**src/rtl/bcd_calc_pkg.sv**
```systemverilog
// Shared types, keypad codes and the single-digit BCD add/subtract helper
// used by the keypad calculator.
package bcd_calc_pkg;

    typedef enum logic [2:0] {
        IDLE,
        OPA,
        OPB,
        CALC,
        SHOW
    } state_t;

    localparam logic [3:0] KEY_ADD = 4'hA;
    localparam logic [3:0] KEY_SUB = 4'hB;
    localparam logic [3:0] KEY_CLR = 4'hC;
    localparam logic [3:0] KEY_EQ  = 4'hE;

    // One BCD digit of add (carry in/out) or subtract (borrow in/out).
    // Returns {carry_or_borrow, digit}.
    function automatic logic [4:0] bcd_digit_addsub(
        input logic [3:0] a,
        input logic [3:0] b,
        input logic       cin,
        input logic       sub
    );
        logic [4:0] t;
        logic [4:0] r;
        if (sub) begin
            t = {1'b0, a} - {1'b0, b} - {4'b0000, cin};
            if (t[4]) begin
                r = {1'b1, t[3:0] + 4'd10};
            end else begin
                r = {1'b0, t[3:0]};
            end
        end else begin
            t = {1'b0, a} + {1'b0, b} + {4'b0000, cin};
            if (t > 5'd9) begin
                r = {1'b1, t[3:0] + 4'd6};
            end else begin
                r = {1'b0, t[3:0]};
            end
        end
        return r;
    endfunction

endpackage

```
**src/rtl/key_debounce.sv**
```systemverilog
// Keypad debouncer: emits a one-cycle press pulse with the captured code once
// the key has been held for DEBOUNCE_CYCLES clocks, then re-arms only after
// the key has been released for DEBOUNCE_CYCLES clocks.
module key_debounce #(
    parameter int DEBOUNCE_CYCLES = 16
) (
    input  logic       clk,
    input  logic       rst_n,
    input  logic       key_pressed,
    input  logic [3:0] key_code,
    output logic       press,
    output logic [3:0] code
);

    localparam int CW = $clog2(DEBOUNCE_CYCLES);
    localparam logic [CW-1:0] LAST = CW'(DEBOUNCE_CYCLES - 1);

    logic [CW-1:0] cnt;
    logic          wait_release;

    // Count consecutive samples at the level being waited for; any
    // opposite-level sample restarts the count.
    always_ff @(posedge clk or negedge rst_n) begin
        if (!rst_n) begin
            cnt          <= '0;
            wait_release <= 1'b0;
            press        <= 1'b0;
            code         <= 4'h0;
        end else begin
            press <= 1'b0;
            if (!wait_release) begin
                if (key_pressed) begin
                    if (cnt == LAST) begin
                        press        <= 1'b1;
                        code         <= key_code;
                        wait_release <= 1'b1;
                        cnt          <= '0;
                    end else begin
                        cnt <= cnt + 1'b1;
                    end
                end else begin
                    cnt <= '0;
                end
            end else begin
                if (!key_pressed) begin
                    if (cnt == LAST) begin
                        wait_release <= 1'b0;
                        cnt          <= '0;
                    end else begin
                        cnt <= cnt + 1'b1;
                    end
                end else begin
                    cnt <= '0;
                end
            end
        end
    end

endmodule

```
**src/rtl/bcd_keypad_calc.sv**
```systemverilog
// Keypad BCD calculator: collects two DIGITS-digit operands from debounced
// key events and adds (or subtracts) them one digit per clock.
// Optional feature macro: BCD_CALC_SUB_EN enables the B (subtract) key and
// the neg output; without it B is ignored and neg stays 0.
module bcd_keypad_calc
    import bcd_calc_pkg::*;
#(
    parameter int DIGITS          = 3,
    parameter int DEBOUNCE_CYCLES = 16
) (
    input  logic                    clk,
    input  logic                    rst_n,
    input  logic                    key_pressed,
    input  logic [3:0]              key_code,
    output logic [4*(DIGITS+1)-1:0] disp_bcd,
    output logic                    neg,
    output logic                    busy,
    output logic                    done,
    output logic                    entry_err
);

`ifdef BCD_CALC_SUB_EN
    localparam bit SUB_EN = 1'b1;
`else
    localparam bit SUB_EN = 1'b0;
`endif

    localparam int OPW = 4 * DIGITS;
    localparam int RW  = 4 * (DIGITS + 1);
    localparam int CW  = $clog2(DIGITS + 1);
    localparam logic [CW-1:0] FULL     = CW'(DIGITS);
    localparam logic [CW-1:0] LAST_IDX = CW'(DIGITS);

    state_t state, next_state;

    logic           key_evt;
    logic [3:0]     key_val;
    logic [OPW-1:0] op_a, op_b;
    logic [CW-1:0]  cnt_a, cnt_b;
    logic [RW-1:0]  result;
    logic [CW-1:0]  calc_idx;
    logic [CW-1:0]  dig_sel;
    logic           is_sub, swap, carry, neg_q;

    logic is_digit, is_op, is_clr, is_eq, res_msd_zero, a_lt_b;
    logic clear_all, a_new, a_shift, b_shift, to_opb, load_res;
    logic set_err, calc_start, calc_last;
    logic [OPW-1:0] a_shifted, b_shifted;
    logic [3:0]     a_dig, b_dig, x_dig, y_dig;
    logic [4:0]     step;

    key_debounce #(
        .DEBOUNCE_CYCLES(DEBOUNCE_CYCLES)
    ) u_debounce (
        .clk        (clk),
        .rst_n      (rst_n),
        .key_pressed(key_pressed),
        .key_code   (key_code),
        .press      (key_evt),
        .code       (key_val)
    );

    // Key classification, operand shift-in values and the digit-serial datapath slice.
    always_comb begin
        is_digit     = (key_val <= 4'd9);
        is_op        = (key_val == KEY_ADD) || (SUB_EN && (key_val == KEY_SUB));
        is_clr       = (key_val == KEY_CLR);
        is_eq        = (key_val == KEY_EQ);
        res_msd_zero = (result[RW-1 -: 4] == 4'h0);
        a_lt_b       = (op_a < op_b);
        a_shifted    = (op_a << 4) | OPW'(key_val);
        b_shifted    = (op_b << 4) | OPW'(key_val);
        dig_sel      = (calc_idx == '0) ? '0 : (calc_idx - 1'b1);
        a_dig        = op_a[dig_sel*4 +: 4];
        b_dig        = op_b[dig_sel*4 +: 4];
        x_dig        = swap ? b_dig : a_dig;
        y_dig        = swap ? a_dig : b_dig;
        step         = bcd_digit_addsub(x_dig, y_dig, carry, is_sub);
    end

    // State register.
    always_ff @(posedge clk or negedge rst_n) begin
        if (!rst_n) begin
            state <= IDLE;
        end else begin
            state <= next_state;
        end
    end

    // Next-state decode and datapath strobes; key events are only acted on outside CALC.
    always_comb begin
        next_state = state;
        clear_all  = 1'b0;
        a_new      = 1'b0;
        a_shift    = 1'b0;
        b_shift    = 1'b0;
        to_opb     = 1'b0;
        load_res   = 1'b0;
        set_err    = 1'b0;
        calc_start = 1'b0;
        calc_last  = 1'b0;
        unique case (state)
            IDLE: begin
                if (key_evt) begin
                    if (is_digit) begin
                        a_new      = 1'b1;
                        next_state = OPA;
                    end else if (is_clr) begin
                        clear_all = 1'b1;
                    end
                end
            end
            OPA: begin
                if (key_evt) begin
                    if (is_digit) begin
                        if (cnt_a == FULL) set_err = 1'b1;
                        else               a_shift = 1'b1;
                    end else if (is_op) begin
                        to_opb     = 1'b1;
                        next_state = OPB;
                    end else if (is_clr) begin
                        clear_all  = 1'b1;
                        next_state = IDLE;
                    end
                end
            end
            OPB: begin
                if (key_evt) begin
                    if (is_digit) begin
                        if (cnt_b == FULL) set_err = 1'b1;
                        else               b_shift = 1'b1;
                    end else if (is_eq) begin
                        calc_start = 1'b1;
                        next_state = CALC;
                    end else if (is_clr) begin
                        clear_all  = 1'b1;
                        next_state = IDLE;
                    end
                end
            end
            CALC: begin
                if (calc_idx == LAST_IDX) begin
                    calc_last  = 1'b1;
                    next_state = SHOW;
                end
            end
            SHOW: begin
                if (key_evt) begin
                    if (is_digit) begin
                        a_new      = 1'b1;
                        next_state = OPA;
                    end else if (is_op) begin
                        if (res_msd_zero && !neg_q) begin
                            to_opb     = 1'b1;
                            load_res   = 1'b1;
                            next_state = OPB;
                        end
                    end else if (is_clr) begin
                        clear_all  = 1'b1;
                        next_state = IDLE;
                    end
                end
            end
            default: next_state = IDLE;
        endcase
    end

    // Operand entry, error flag and the compare-then-digit-serial calculation.
    always_ff @(posedge clk or negedge rst_n) begin
        if (!rst_n) begin
            op_a      <= '0;
            op_b      <= '0;
            cnt_a     <= '0;
            cnt_b     <= '0;
            result    <= '0;
            calc_idx  <= '0;
            is_sub    <= 1'b0;
            swap      <= 1'b0;
            carry     <= 1'b0;
            neg_q     <= 1'b0;
            entry_err <= 1'b0;
            done      <= 1'b0;
        end else begin
            done <= calc_last;
            if (clear_all) begin
                op_a      <= '0;
                op_b      <= '0;
                cnt_a     <= '0;
                cnt_b     <= '0;
                result    <= '0;
                neg_q     <= 1'b0;
                entry_err <= 1'b0;
            end else if (a_new) begin
                op_a      <= OPW'(key_val);
                cnt_a     <= CW'(1);
                result    <= '0;
                neg_q     <= 1'b0;
                entry_err <= 1'b0;
            end else if (a_shift) begin
                op_a  <= a_shifted;
                cnt_a <= cnt_a + 1'b1;
            end else if (b_shift) begin
                op_b  <= b_shifted;
                cnt_b <= cnt_b + 1'b1;
            end else if (set_err) begin
                entry_err <= 1'b1;
            end else if (to_opb) begin
                op_b      <= '0;
                cnt_b     <= '0;
                entry_err <= 1'b0;
                is_sub    <= (key_val == KEY_SUB);
                if (load_res) begin
                    op_a  <= result[OPW-1:0];
                    cnt_a <= FULL;
                end
            end else if (calc_start) begin
                calc_idx <= '0;
            end else if (state == CALC) begin
                calc_idx <= calc_idx + 1'b1;
                if (calc_idx == '0) begin
                    swap   <= SUB_EN && is_sub && a_lt_b;
                    neg_q  <= SUB_EN && is_sub && a_lt_b;
                    carry  <= 1'b0;
                    result <= '0;
                end else begin
                    result[dig_sel*4 +: 4] <= step[3:0];
                    carry                  <= step[4];
                    if (calc_idx == LAST_IDX) begin
                        result[RW-1 -: 4] <= is_sub ? 4'h0 : {3'b000, step[4]};
                    end
                end
            end
        end
    end

    // Display source follows the state; CALC keeps showing operand B.
    always_comb begin
        disp_bcd = '0;
        unique case (state)
            IDLE, OPA: disp_bcd = {4'h0, op_a};
            OPB, CALC: disp_bcd = {4'h0, op_b};
            SHOW:      disp_bcd = result;
            default:   disp_bcd = '0;
        endcase
    end

    assign busy = (state == CALC);
    assign neg  = SUB_EN ? neg_q : 1'b0;

endmodule

```
**config.mk**
```make
export PLATFORM = ihp-sg13g2
export DESIGN_NAME = bcd_keypad_calc
export DESIGN_NICKNAME = d
export VERILOG_FILES = /design/src/rtl/bcd_calc_pkg.sv /design/src/rtl/key_debounce.sv /design/src/rtl/bcd_keypad_calc.sv
export SDC_FILE = /design/constraint.sdc
export NUM_CORES = 1
export LEC_CHECK = 0
export ABC_CLOCK_PERIOD_IN_PS = 2200
export BUFFER_PORTS_ARGS = -buffer_cell sg13g2_buf_4
export CAP_MARGIN = 20
export CORE_MARGIN = 30
export CORE_UTILIZATION = 55
export CTS_CLUSTER_DIAMETER = 120
export CTS_CLUSTER_SIZE = 5
export DETAILED_ROUTE_END_ITERATION = 8
export GPL_TIMING_DRIVEN = 0
export PLACE_DENSITY = 0.82
export SYNTH_ARGS = -nofsm -noshare
export SYNTH_HDL_FRONTEND = slang
export SYNTH_SLANG_ARGS = --single-unit
```
**constraint.sdc**
```tcl
create_clock -name clk -period 2.2 [get_ports clk]
set_clock_uncertainty 0.15 [all_clocks]
set_input_delay 0.33 -clock clk [delete_from_list [all_inputs] [get_ports clk]]
set_output_delay 0.33 -clock clk [all_outputs]
set_load 0.01 [all_outputs]
```
After elaboration in Yosys (flattened, before gate mapping):

Index checks and enable logic that the tools add are counted.

* output and inout bits: 20
* bits in registers: 64
* logic and storage cells: 230

* bitwise logic cells: 10
* equal/unequal tests: 31
* reductions and logical operators: 26
* shifts and indexed selects: 4
* add/sub/neg operators: 12
* magnitude comparators: 2
* muxes and demuxes: 129

Operators by type and width (count)
* two-way mux 12 bit: 13
* two-way mux 16 bit: 9
* two-way mux 1 bit: 63
* case mux 16 bit (3 select lines): 1
* two-way mux 3 bit: 14
* negator 4 -> 34 bit: 1
* variable shift 4 x 34 -> 16 bit (first input constant): 1
* variable part select 4 x 34 -> 16 bit: 1
* two-way mux 2 bit: 16
* bitwise OR 12 x 4 -> 12 bit: 2
* variable part select 12 x 5 -> 4 bit: 2
* equality test 4 bit (second input constant): 5
* two-way mux 4 bit: 5
* != test 3 bit (second input constant): 6
* bitwise mux 16 bit: 1
* two-way mux 5 bit: 3
* case mux 3 bit (5 select lines): 1
* AND reduction 7 bit: 2
* != test 4 bit (second input constant): 3
* AND reduction 6 bit: 2
* nonzero test 4 bit: 3
* != test 2 x 1 -> 1 bit (second input constant): 5
* != test 2 bit (second input constant): 5
* AND reduction 9 bit: 1
* other kinds (29): 49

Logic depth before layout (Yosys ltp):

Gate-level depths: netlist (run 1).

* word-level depth: 20
* depth in mapped cells: 14
* depth with buffers taken out: 9

Cells and area by module:

From an unflattened synthesis (run 1), not the netlist that was laid out.

* cells, all modules: 500
* area total of the unflattened synthesis: 7337.7 um^2

By module, submodules not included
* bcd_keypad_calc: instances 1, area an instance 6622.8 um^2, cells an instance 471
* key_debounce: instances 1, area an instance 714.9 um^2, cells an instance 29

Worst setup path before layout (run 1):

No wires, ideal clock.

* path kind: reg2reg
* start point: register calc_idx[0]
* end point: register result[3]
* required time: 1.927 ns
* arrival: 1.513 ns
* cell stages (with the launch flop): 11
* path buffers: 1
* setup slack: 0.414 ns
* clock period less this slack: 1.786 ns
* setup time: 0.123 ns
* cells stage by stage: dfrbpq_1 > mux2_2 > mux2_2 > buf_8 > xnor2_1 > xnor2_1 > o21ai_1 > a21o_1 > or4_1 > nand3_1 > o21ai_1

* word-level cells in the longest chain between the ends: 19
* elaborated cells between the ends (all ways): 28

Ends and longest elaborated chain
* start, declared: RTL line bcd_keypad_calc.sv:41 `logic [CW-1:0] calc_idx;`
* start signal, assigned: RTL line bcd_keypad_calc.sv:219 `calc_idx <= calc_idx + 1'b1;`
* subtractor 2 x 1 -> 2 bit or zero test 2 bit (tied branches): RTL line bcd_keypad_calc.sv:73, bcd_keypad_calc.sv:220
* two-way mux 2 bit: RTL line bcd_keypad_calc.sv:73 `dig_sel = (calc_idx == '0) ? '0 : (calc_idx - 1'b1);`
* variable part select 12 x 5 -> 4 bit, on equally long branches: RTL line bcd_keypad_calc.sv:74, bcd_keypad_calc.sv:75
* adder 4 x 4 -> 5 bit or subtractor 4 x 4 -> 5 bit (tied branches): RTL line bcd_calc_pkg.sv:36, bcd_calc_pkg.sv:29
* adder 5 x 1 -> 5 bit or subtractor 5 x 1 -> 5 bit (tied branches): RTL line bcd_calc_pkg.sv:36, bcd_calc_pkg.sv:29
* adder 4 x 3 -> 4 bit (tied with other cells): RTL line bcd_calc_pkg.sv:38 `r = {1'b1, t[3:0] + 4'd6};`
* two-way mux 5 bit, on equally long branches: RTL line bcd_calc_pkg.sv:37, bcd_calc_pkg.sv:30
* two-way mux 5 bit: RTL line bcd_calc_pkg.sv:28 `if (sub) begin`
* (+3 left out)
* two-way mux 16 bit *: RTL line bcd_keypad_calc.sv:218 `end else if (state == CALC) begin`
* two-way mux 16 bit *: RTL line bcd_keypad_calc.sv:216 `end else if (calc_start) begin`
* two-way mux 16 bit *: RTL line bcd_keypad_calc.sv:207 `end else if (to_opb) begin`
* two-way mux 16 bit *: RTL line bcd_keypad_calc.sv:205 `end else if (set_err) begin`
* two-way mux 16 bit *: RTL line bcd_keypad_calc.sv:202 `end else if (b_shift) begin`
* two-way mux 16 bit *: RTL line bcd_keypad_calc.sv:199 `end else if (a_shift) begin`
* two-way mux 16 bit *: RTL line bcd_keypad_calc.sv:193 `end else if (a_new) begin`
* two-way mux 16 bit *: RTL line bcd_keypad_calc.sv:185 `if (clear_all) begin`
* end signal, assigned by index: RTL line bcd_keypad_calc.sv:226 `result[dig_sel*4 +: 4] <= step[3:0];`
* end signal, assigned by index: RTL line bcd_keypad_calc.sv:229 `result[RW-1 -: 4] <= is_sub ? 4'h0 : {3'b000, step[4]};`
* end, declared: RTL line bcd_keypad_calc.sv:40 `logic [RW-1:0] result;`

Mark *: on every way between the ends. The rest lies on a longest branch, timed or not. The select of a mux whose other input is x is not followed.
A chain may end at the register's enable or synchronous reset.

Worst setup path after layout (run 1):

* start point: register calc_idx[0]
* end point: register result[7]

The elaborated chain is that of the path after synthesis.

==> impl_results.md, run 1 <==
- Outcome: finished, violations left
- Failing checks: max-fanout violations
- Post-route ant nets: 0
- Largest family of logic cells by synthesized area: simple AND/OR/NAND/NOR gates
- Setup ws final: approximately 0.059 ns
- CTS tree: done
- Final wirelength: ~19,000 um
- Hold Crit Class: in -> reg
- Share of layout cells above drive strength 1: 0.1693
- Max-fanout violation count: 1
- Io pins: 27
- Via count: approximately 4,800
- Tot Pwr: 0.002536 W
- Post-synth cell types: 33
- Setup crit start kind: flip-flop
- Critical path class: reg -> reg
- Pwr per Cell Area: 269.4 mW/mm2
- Maximum clock frequency: 467.0 MHz
- Die footprint: approximately 0.033 mm2
- Setup TNS: 0 ns
- FF+latch count, synth: 60
- Largest net degree at the start of global routing: 17
- Compound-Gate Fraction of Synth Area: 0.2120
- Die Span X: between 150 and 200 um
- Clock Path Buffers: 2
- Gr usage total: 0.07658
- Synth top area cells: dfrbpq_1, o21ai_1, nand2_1, a22oi_1, nand3_1
- Worst-path fanout max: 8
- Minimum clock period after layout: approximately 2.1 ns
- Max VDD drop: 0.005458 V
- Fin nets: about 700
- Remaining global-route overflow: 0
- N_taps: 0
- Simple-gate share of the synthesized area: 0.2539
- Data arrival time of the critical path: between 2 and 2.5 ns
- Per-cell routed wire length: ~27 um
- Yosys top cell area share: 0.3692
- Vias in the first global route: 4,537
- CTS H-tree lvls: 4
- Antenna violations before repair: 0
- Final period utilization: 0.9734
- Post-synthesis sequential area ratio: 0.3692
- Synth area leader: dfrbpq_1
- Post-DP HPWL: between 10,000 and 15,000 um
- Syn Inst Count: between 500 and 600
- Post-place setup slack: -0.5118 ns
- First-pass GRT wire length: approximately 30,000 um
- Synth Warn #: 1
- DRT iter0 DRCs: between 300 and 400
- DRC violations left: 0
- Core ar.: about 0.014 mm2
- Initial core utilization: 0.5663
- Site Rows: 31
- Hold Fails Final Rpt: 0
- CTS Buf Count: 17
- Cell area after synthesis: between 0.007 and 0.008 mm2
- Maxcap violations: 0
- Worst-path clk slew: ~0.030 ns
- Setup crit end kind: flip-flop
- Layout area overhead: 18.23%
- Mux contribution to synthesized area: 0.04193
- Worst skew pair latency: approximately 0.34 ns
- Worst rel slew slack: 0.8512
- Clock sinks: 60
- Slew Limit Fails: 0
- Clk root buf: buf_4
- Post-CTS Hold Fix Bufs: 0
- Antenna cells: 0
- Required time at the worst-slack endpoint: 2.26 ns
- RSZ-0062 raised after global routing: true
- Post-synthesis xor/xnor area fraction: 0.02552
- Worst-Margin Slew: 0.3731 ns
- Leak: between 300 and 400 nW
- Die height: 180.3 um
- DRT Pass-1 Iters: 5
- Final setup vio count: 0
- Vias/cell: about 6.8
- Hold slack: 0.03360 ns
- Gpl congestion: 0.4891
- Number of buffers added on ports: 22
- Mean post-synth cell area: about 14 um2
[flip-flops by register name, indices dropped and copies added, names as in the netlist]
register	cells
result	13
state	3
carry	1
is_sub	1
u_debounce.wait_release	1
u_debounce.cnt	4
u_debounce.press	1
u_debounce.code	4
cnt_b	2
cnt_a	2
entry_err	1
calc_idx	2
op_a	12
op_b	12
done	1
[stage by stage]
stage	cells	instance area, um2	util
2_1_floorplan	590	7985	-
3_3_place_gp	612	8305	0.5906
3_5_place_dp	656	8624	0.6133
4_1_cts	683	9148	0.6506
5_1_grt	697	9415	0.6695
6_report	697	9415	0.6695
[power breakdown]
| part | switching [W] | internal [W] | total (W) |
|---|---|---|---|
| registers | 0.0000107 | 0.00149 | 0.00150 |
| clock network | 0.000323 | 0.000553 | 0.000877 |
| logic | 0.0000913 | 0.0000641 | 0.000156 |
| total | 0.000426 | 0.00211 | 0.00254 |
[cells in the mapped netlist]
| cell type | number |
|---|---|
| a21o_1 | 14 |
| or4_1 | 3 |
| nor3_1 | 7 |
| tielo | 1 |
| mux2_2 | 4 |
| and2_1 | 16 |
| inv_1 | 40 |
| buf_2 | 25 |
| dfrbpq_1 | 60 |
| a22oi_1 | 34 |
| xnor2_1 | 11 |
| o21ai_1 | 79 |
| nand3_1 | 36 |
| a21oi_1 | 26 |
| and3_1 | 4 |
| buf_4 | 7 |
| nor3_2 | 1 |
| nand3b_1 | 3 |
| mux2_1 | 14 |
| or2_1 | 8 |
| and4_1 | 3 |
| xor2_1 | 3 |
| a21oi_2 | 4 |
| buf_8 | 3 |
| nor2_1 | 35 |
| nand2_1 | 68 |
| nor2b_1 | 15 |
| buf_1 | 21 |
| nand4_1 | 15 |
| or3_1 | 2 |
| nor4_1 | 2 |
| a221oi_1 | 9 |
| nand2b_1 | 14 |
[kinds of logic (layout without fill, tap and decap cells)]
family / after synthesis / after routing
muxes: 18 / 18
other: 1 / 4
AOI/OAI and AO/OA: 166 / 166
buffers and inverters: 96 / 203
xor gates and xnor gates: 14 / 14
and+or+nand+nor: 232 / 232
DFF: 60 / 60
[placed cells by master (no fill, tap or decap), types with 4 or more instances in the layout]
cell type / count
mux2_2: 4
or2_1: 8
nand2b_1: 14
and2_1: 16
dfrbpq_1: 59
buf_4: 41
xnor2_1: 11
buf_1: 61
tielo: 4
nor3_1: 4
buf_2: 33
nand3_1: 36
a221oi_1: 9
buf_8: 24
inv_1: 42
a22oi_1: 34
a21o_1: 14
nor2_1: 34
a21oi_1: 24
a21oi_2: 6
and3_1: 4
nand2_1: 68
nor2b_1: 14
nor3_2: 4
o21ai_1: 79
nand4_1: 15
mux2_1: 14
[final cells by class]
class                   count  area, um2
multi-input cells         430       4298
tie cells                   4      29.03
flip-flops and latches     60       2941
clock buffers              17      391.9
clock inverters             4      21.77
inverters                  40      221.4
plain buffers              56      571.5
fillers                   721       4647
repair buffers             86      939.9
[what timing repair did]
| action | in CTS | in global routing |
|---|---|---|
| pin swaps | 4 | 15 |
| endpoints found under the setup margin | 24 | 26 |
| gates cloned | 0 | 0 |
| setup buffers | 6 | 14 |
| resized for setup | 20 | 29 |
[worst max-delay path, stage by stage (launching register included)]
cell and delay, ns:
dfrbpq_2 0.20, buf_8 0.09, buf_8 0.08, mux2_1 0.16, a21o_1 0.12, buf_1 0.11, buf_4 0.15, nor2_1 0.08
mux2_1 0.13, a221oi_1 0.18, o21ai_1 0.10, or4_1 0.23, nand3_1 0.05, buf_4 0.11, o21ai_1 0.07
[layer usage]
metal | vias up | GRT usage | wire [um]
Metal1 | 2296 | - | -
Metal2 | 2157 | 0.1915 | 9237
Metal3 | 307 | 0.1167 | 8034
Metal4 | 4 | 0.007212 | 1831
Metal5 | - | 0 | 11
[worst paths after layout]
check                             from  slack [ns]                  to  cells after the start
min                        key_code[2]        0.03  u_debounce.code[2]                      2
max                        calc_idx[0]        0.06           result[7]                     14
max reg2reg                calc_idx[0]        0.06           result[7]                     14
max in group asynchronous        rst_n        1.34   u_debounce.cnt[3]                      3
min in group asynchronous        rst_n        0.22           result[5]                      2
min reg2reg                  entry_err        0.16           entry_err                      2
Power figures use the tool's default switching activity.
==> inputs of run 2 (changes only) <==
--- a/config.mk
+++ b/config.mk
@@ -14,7 +14,8 @@
 export CTS_CLUSTER_SIZE = 5
 export DETAILED_ROUTE_END_ITERATION = 8
 export GPL_TIMING_DRIVEN = 0
-export PLACE_DENSITY = 0.82
+export PLACE_DENSITY = 0.83
 export SYNTH_ARGS = -nofsm -noshare
 export SYNTH_HDL_FRONTEND = slang
+export SYNTH_HIERARCHICAL = 1
 export SYNTH_SLANG_ARGS = --single-unit
==> run 2 against run 1 <==
Against the previous run: the flow still finishes with violations (max-fanout violations); sequential share of layout area grew 1.8 points; non-clock buffer count is 11 lower; critical path type unchanged; design area down 5.4%; synthesized cell count is 15% lower; critical path depth is the same; cell count fell by 11%; largest cell class unchanged; fmax shrank 0.77%; die area fell by 5.3%; routed wire length decreased by 7.4%; sequential power about the same; sequential cell count unchanged; core utilization increased by 1.3 points.
==> impl_results.md, run 2 <==
- Outcome: finished, violations left
- Failing checks: max-fanout violations
- Site Rows: 30 (-3.2%)
- Syn Inst Count: 500 (-15%)
- DRT iter0 DRCs: 357 (unchanged)
- Die footprint: 0.03081 mm2 (-5.3%)
- Number of buffers added on ports: 22 (unchanged)
- DRC violations left: 0 (unchanged)
- Sw Ratio: 0.1666 (-0.001144)
- Top Registers: result (13), op_a (12), op_b (12)
- Gpl congestion: 0.4948 (+1.2%)
- Worst-path fanout max: 8 (unchanged)
- Most flops, register: result
- List of most frequent post-synthesis cells: dfrbpq_1, nand2_1, o21ai_1, nor2_1, a22oi_1
- Max-fanout violation count: 1 (unchanged)
- Most common cell in the netlist: dfrbpq_1
- Setup crit start kind: flip-flop
- Metal2 Use GR: 0.1987 (+0.007224)
- Pwr per Cell Area: 285.4 mW/mm2 (+5.9%)
- Tot Pwr: 0.002543 W (+0.25%)
- Cell area after synthesis: 0.007339 mm2 (-7.8%)
- Int Power: 0.002119 W (+0.39%)
- Setup ws final: 0.04203 ns (-0.01658 ns)
- Setup crit end kind: flip-flop
- Data arrival time of the critical path: 2.22 ns (+0.02 ns)
- Yosys top cell area share: 0.4006 (+0.03141)
- Post-route ant nets: 0 (unchanged)
- Worst skew pair latency: 0.33 ns (about the same)
- Post-DP HPWL: 13,230 um (-9.2%)
- Leak: 329.9 nW (-5.7%)
- Crit path top cell by count: mux2_2
- Core ar.: 0.01306 mm2 (-7.1%)
- Post-synth cell types: 39 (+18%)
- Slew Limit Fails: 0 (unchanged)
- Top Family by Delay on Critical Path: multiplexers
- Maxcap violations: 0 (unchanged)
- Worst rel slew slack: 0.7832 (-0.06795)
- Clk root buf: buf_4
- Max VDD drop: 0.002874 V (-47%)
- Mean post-synth cell area: 14.68 um2 (+8.2%)
- Sw Pwr: 0.0004237 W (-0.43%)
- Routing usage on Metal4: 0.001586 (-0.005625)
- Maximum clock frequency: 463.4 MHz (-0.77%)
- Clock Path Buffers: 2 (unchanged)
- Synth Warn #: 4 (+3)
- Gr busiest metal: Metal2
- Final setup vio count: 0 (unchanged)
- Max FFs per register: 13 (unchanged)
- Synth area leader: dfrbpq_1
- Final wirelength: 17,710 um (-7.4%)
- Hold Fails Final Rpt: 0 (unchanged)
- Clock sinks: 60 (unchanged)
- Comb pwr share: 0.065 (+0.004)
- Die height: 175.5 um (-2.7%)
- Metal3 usage: 0.1123 (-0.004382)
- Io pins: 27 (unchanged)
- Vias in the first global route: 3,914 (-14%)
- Per-cell routed wire length: 28.70 um (+4.6%)
- Fin nets: 622 (-11%)
- Gr usage total: 0.07567 (-0.0009086)
- Antenna cells: 0 (unchanged)
- Layout area overhead: 21.41%
- Remaining global-route overflow: 0 (unchanged)
- CTS H-tree lvls: 4 (unchanged)
- Most frequent cells in the layout: buf_1, dfrbpq_1, o21ai_1
- CP cell instances: buf_16 > mux2_2 > mux2_2 > a22oi_1 > buf_2 > buf_8 > or4_1 > nand4_1 > xnor2_1 > mux2_1 > nand3_1 > buf_1 > nor2_2 > o21ai_1
- Initial core utilization: 0.5618 (-0.004517)
- Post-synthesis sequential area ratio: 0.4006 (+0.03141)
- Share of layout cells above drive strength 1: 0.1864 (+0.01709)
- Synth top area cells: dfrbpq_1, o21ai_1, a22oi_1, nand2_1, mux2_1
- Vias/cell: 6.919 (+1.2%)
- Buffers and inverters on the worst path: 4 (-1)
- Antenna violations before repair: 0 (unchanged)
- Hold Crit Class: in -> reg
- CTS tree: done
- Final period utilization: 0.9809 (+0.007534)
- CTS Buf Count: 17 (unchanged)
- Slowest-stage cell, CP: dfrbpq_2
- First-pass GRT wire length: 26,730 um (-9.5%)
- Most common cell after layout, fill and taps aside: buf_1
- Worst-Margin Slew: 0.5435 ns (+0.1704 ns)
- Minimum clock period after layout: 2.158 ns (+0.01658 ns)
- Worst-path clk slew: 0.03 ns (about the same)
- RSZ-0062 raised after global routing: true
- Post-CTS Hold Fix Bufs: 0 (unchanged)
- Post-place setup slack: -0.5337 ns (-0.02187 ns)
- Sequential power share: 0.593 (about the same)
- Die Span X: 175.5 um (-2.7%)
- N_taps: 0 (unchanged)
- Critical path class: reg -> reg
- Top_reg_cell synth: dfrbpq_1
- Clock Power Share: 0.342 (-0.004)
- Largest net degree at the start of global routing: 17 (unchanged)
- DRT Pass-1 Iters: 4 (-1)
- FF+latch count, synth: 60 (unchanged)
- Worst path max stage delay: 0.20 ns (-0.03 ns)
- Required time at the worst-slack endpoint: 2.26 ns (about the same)
- Via count: 4,269 (-10%)
[run 2: changes by cell type in the layout (fill, tap and decap cells not counted), moves of 11 or more]
cell	previous run	this run
o21ai_1	79	51
buf_2	33	8
nand2_1	68	47
buf_1	61	75
nand3_1	36	22
nand4_1	15	4
[run 2: cell type report]
class	count	area [um2]
Fill cell	603	4153
Multi-Input combinational cell	364	3796
Sequential cell	60	2943
Timing Repair Buffer	94	1038
Buffer	37	486.3
Clock buffer	17	391.9
Inverter	37	205.0
Tie cell	4	29.03
Clock inverter	4	21.77
[run 2: worst paths after layout]
| check | start | to | slack (ns) | depth (start not counted) |
|---|---|---|---|---|
| min | key_code[0] | u_debounce/code[0] | 0.04 | 2 |
| max in group asynchronous | rst_n | op_b[1] | 1.09 | 5 |
| min reg2reg | carry | carry | 0.14 | 2 |
| max | calc_idx[0] | result[7] | 0.04 | 14 |
| min in group asynchronous | rst_n | result[11] | 0.34 | 3 |
| max reg2reg | calc_idx[0] | result[7] | 0.04 | 14 |
[run 2: cell families after synthesis]
family | after synthesis | share of synthesized area
AO/OA/AOI/OAI | 137 | 0.1894
flip-flops | 60 | 0.4006
XOR/XNOR | 14 | 0.02769
multiplexers | 27 | 0.06899
other | 1 | 0.0009891
buffers and inverters | 75 | 0.09347
AND/OR/NAND/NOR | 186 | 0.2188
[run 2: power by group through the flow]
| stage | clock, W | sequential (W) | combinational, W |
|---|---|---|---|
| 2_1_floorplan | 0 | 0.00152 | 0.0000850 |
| 3_3_place_gp | 0 | 0.00152 | 0.000126 |
| 3_5_place_dp | 0 | 0.00152 | 0.000139 |
| 4_1_cts | 0.000871 | 0.00151 | 0.000150 |
| 5_1_grt | 0.000918 | 0.00151 | 0.000180 |
| 6_report | 0.000870 | 0.00151 | 0.000166 |
[run 2: repair_timing]
item	in CTS	in global routing
cloned	0	0
setup buffers	8	30
pin swaps	10	30
gates resized for setup	30	27
endpoints found under the setup margin	37	37
[run 2: metal layers]
metal	vias to the layer above	wire length [um]	part of all wire
Metal4	8	1663	0.094
Metal5	-	96	0.0054
Metal2	1990	8651	0.49
Metal3	268	7294	0.41
Metal1	2003	-	-
[run 2: per-stage QoR]
stage          hold WS, ns  area (um2)  setup TNS (ns)  std cells    util
2_1_floorplan       0.1117        7361               0        503       -
3_3_place_gp        0.1206        7680               0        525  0.5879
3_5_place_dp        0.1258        7927          -4.316        559  0.6068
4_1_cts            0.03621        8526               0        587  0.6526
5_1_grt            0.01745        8911         -0.2780        617  0.6821
6_report           0.03955        8911               0        617  0.6821
==> inputs of run 3 (changes only) <==
--- a/config.mk
+++ b/config.mk
@@ -8,7 +8,7 @@
 export ABC_CLOCK_PERIOD_IN_PS = 2200
 export BUFFER_PORTS_ARGS = -buffer_cell sg13g2_buf_4
 export CAP_MARGIN = 20
-export CORE_MARGIN = 30
+export CORE_MARGIN = 25
 export CORE_UTILIZATION = 55
 export CTS_CLUSTER_DIAMETER = 120
 export CTS_CLUSTER_SIZE = 5
==> run 3 against run 2 <==
Against the previous run: the run still ends with max-fanout violations unresolved; first-iteration DRC count up 13%; fmax decreased by 1.4%; sequential power about the same; critical path depth grew 1; design area down 1.2%; clock power about the same; global-route usage increased by 1.0 points; worst hold slack better by 0.0041 ns; non-clock buffer count decreased by 7.
==> impl_results.md, run 3 (synthesis gave the netlist of run 2 again) <==
- Setup ws final: 0.01226 ns (-0.02977 ns)
- Vias/cell: 6.921 (about the same)
- Failing checks: max-fanout violations
- Worst skew pair latency: 0.33 ns (about the same)
- Io pins: 27 (unchanged)
- Via count: 4,222 (-1.1%)
- Tot Pwr: 0.002539 W (-0.14%)
- Leak: 324.3 nW (-1.7%)
- Site Rows: 30 (unchanged)
- Post-DP HPWL: 12,910 um (-2.4%)
- Top Registers: result (13), op_a (12), op_b (12)
- Clock sinks: 60 (unchanged)
- Slowest-stage cell, CP: or4_1
- DRT Pass-1 Iters: 5 (+1)
- Metal2 Wirelength: 8804 um (+1.8%)
- Final period utilization: 0.9944 (+0.01353)
- First-pass GRT wire length: 26,110 um (-2.3%)
- Die height: 165.5 um (-5.7%)
- Hold Fails Final Rpt: 0 (unchanged)
- Hold slack: 0.04366 ns (+0.004104 ns)
- Slew Limit Fails: 0 (unchanged)
- Setup crit start kind: flip-flop
- Largest net degree at the start of global routing: 17 (unchanged)
- DRT iter0 DRCs: 403 (+13%)
- Worst path max stage delay: 0.28 ns (+0.08 ns)
- Hold Startpoint: key_code[2]
- Gpl congestion: 0.4580 (-7.4%)
- Vias in the first global route: 3,848 (-1.7%)
- Setup TNS: 0 ns (unchanged)
- Worst-path fanout max: 8 (unchanged)
- WHS Path Cells: 2 (unchanged)
- Die footprint: 0.02740 mm2 (-11%)
- Most flops, register: result
- Worst reg2reg path endpoint: result[9]
- Maximum clock frequency: 457.1 MHz (-1.4%)
- CP cell instances: buf_8 > buf_8 > buf_4 > buf_8 > buf_4 > buf_8 > a21oi_2 > a21oi_2 > or4_1 > nand2_1 > o21ai_1 > a221oi_1 > o21ai_1 > buf_2 > o21ai_1
- Hold Crit Class: in -> reg
- Per-cell routed wire length: 28.10 um (-2.1%)
- Max FFs per register: 13 (unchanged)
- Most frequent cells in the layout: buf_1, dfrbpq_1, o21ai_1
- Reg-to-reg setup timing slack: 0.01 ns (-0.03 ns)
- Final wirelength: 17,140 um (-3.2%)
- CTS tree: done
- Most common cell after layout, fill and taps aside: buf_1
- Critical path class: reg -> reg
- R2R depth: 15 (+1)
- CTS H-tree lvls: 4 (unchanged)
- Post-route ant nets: 0 (unchanged)
- Antenna violations before repair: 0 (unchanged)
- Worst-path clk slew: 0.03 ns (about the same)
- Initial core utilization: 0.5642 (+0.002351)
- Fin nets: 615 (-1.1%)
- Post-place setup slack: -0.4747 ns (+0.05894 ns)
- Setup crit end kind: flip-flop
- Reg-to-reg critical path startpoint: calc_idx[1]
- Register area: 0.002943 mm2 (unchanged)
- Buffers and inverters on the worst path: 7 (+3)
- Max VDD drop: 0.005915 V (+110%)
- Crit path top cell by count: buf_8
- Required time at the worst-slack endpoint: 2.24 ns (-0.02 ns)
- Hold EP: u_debounce/code[2]
- Max-fanout violation count: 1 (unchanged)
- Critical path depth: 15 (+1)
- Layout area overhead: 19.90%
- Worst rel slew slack: 0.8438 (+0.06054)
- Number of buffers added on ports: 22 (unchanged)
- Clock Path Buffers: 2 (unchanged)
- Antenna cells: 0 (unchanged)
- Outcome: finished, violations left
- Final setup vio count: 0 (unchanged)
- Gr usage total: 0.08581 (+0.01014)
- Top Family by Delay on Critical Path: compound AO/OA/AOI/OAI gates
- Metal3 Wirelength: 6686 um (-8.3%)
- Multi-input logic area: 0.003807 mm2 (+0.29%)
- Minimum clock period after layout: 2.188 ns (+0.02977 ns)
- Pwr per Cell Area: 288.5 mW/mm2 (+1.1%)
- Clk root buf: buf_4
- Maxcap violations: 0 (unchanged)
- Core ar.: 0.01301 mm2 (-0.42%)
- Die Span X: 165.5 um (-5.7%)
- Data arrival time of the critical path: 2.23 ns (about the same)
- DRC violations left: 0 (unchanged)
- Share of layout cells above drive strength 1: 0.1934 (+0.007057)
- Remaining global-route overflow: 0 (unchanged)
- Fillers: 650 (+7.8%)
- N_taps: 0 (unchanged)
- Worst-Margin Slew: 0.3917 ns (-0.1518 ns)
- Metal4 wire len: 1615 um (-2.9%)
- CTS Buf Count: 17 (unchanged)
==> run 3: stage by stage <==
| step | instance area [um2] | std cells | util |
|---|---|---|---|
| finish | 8800 | 610 | 0.6764 |
| global route | 8800 | 610 | 0.6764 |
| CTS | 8502 | 588 | 0.6536 |
| detailed placement | 7927 | 559 | 0.6093 |
| global placement | 7680 | 525 | 0.5904 |
| floorplan | 7361 | 503 | - |
==> run 3: cell type report <==
class | count | area share
inverter | 37 | 0.02330
multi-input combinational | 364 | 0.4326
buffer | 36 | 0.04907
clock buffer | 17 | 0.04454
sequential | 60 | 0.3344
timing repair buffer | 88 | 0.1103
clock inverter | 4 | 0.002474
tie | 4 | 0.003299
==> run 3: power breakdown <==
part	switching (W)	total, W	internal (W)
clock	0.000317	0.000869	0.000552
combinational	0.0000929	0.000163	0.0000701
sequential	0.0000134	0.00151	0.00149
==> run 3: worst max-delay path by stage <==
stage                startpoint          to  slack (ns)
floorplan           calc_idx[0]   result[3]        0.29
global placement    calc_idx[0]   result[3]        0.02
detailed placement  calc_idx[1]   result[1]       -0.47
CTS                 calc_idx[1]   result[1]        0.01
global route        calc_idx[0]  result[11]       -0.05
finish              calc_idx[1]   result[9]        0.01
==> run 3: timing repair <==
item | 4_1_cts | 5_1_grt
hold buffers | 0 | 0
setup endpoints to repair | 25 | 36
gates resized for setup | 27 | 32
pin swaps | 9 | 22
setup buffers | 9 | 23
==> run 3: per-layer routing <==
metal | vias up | GRT usage | part of all wire
Metal2 | 1938 | 0.2362 | 0.51
Metal5 | - | 0 | 0.0019
Metal3 | 280 | 0.1188 | 0.39
Metal1 | 1997 | - | -
Metal4 | 7 | 0.002360 | 0.094
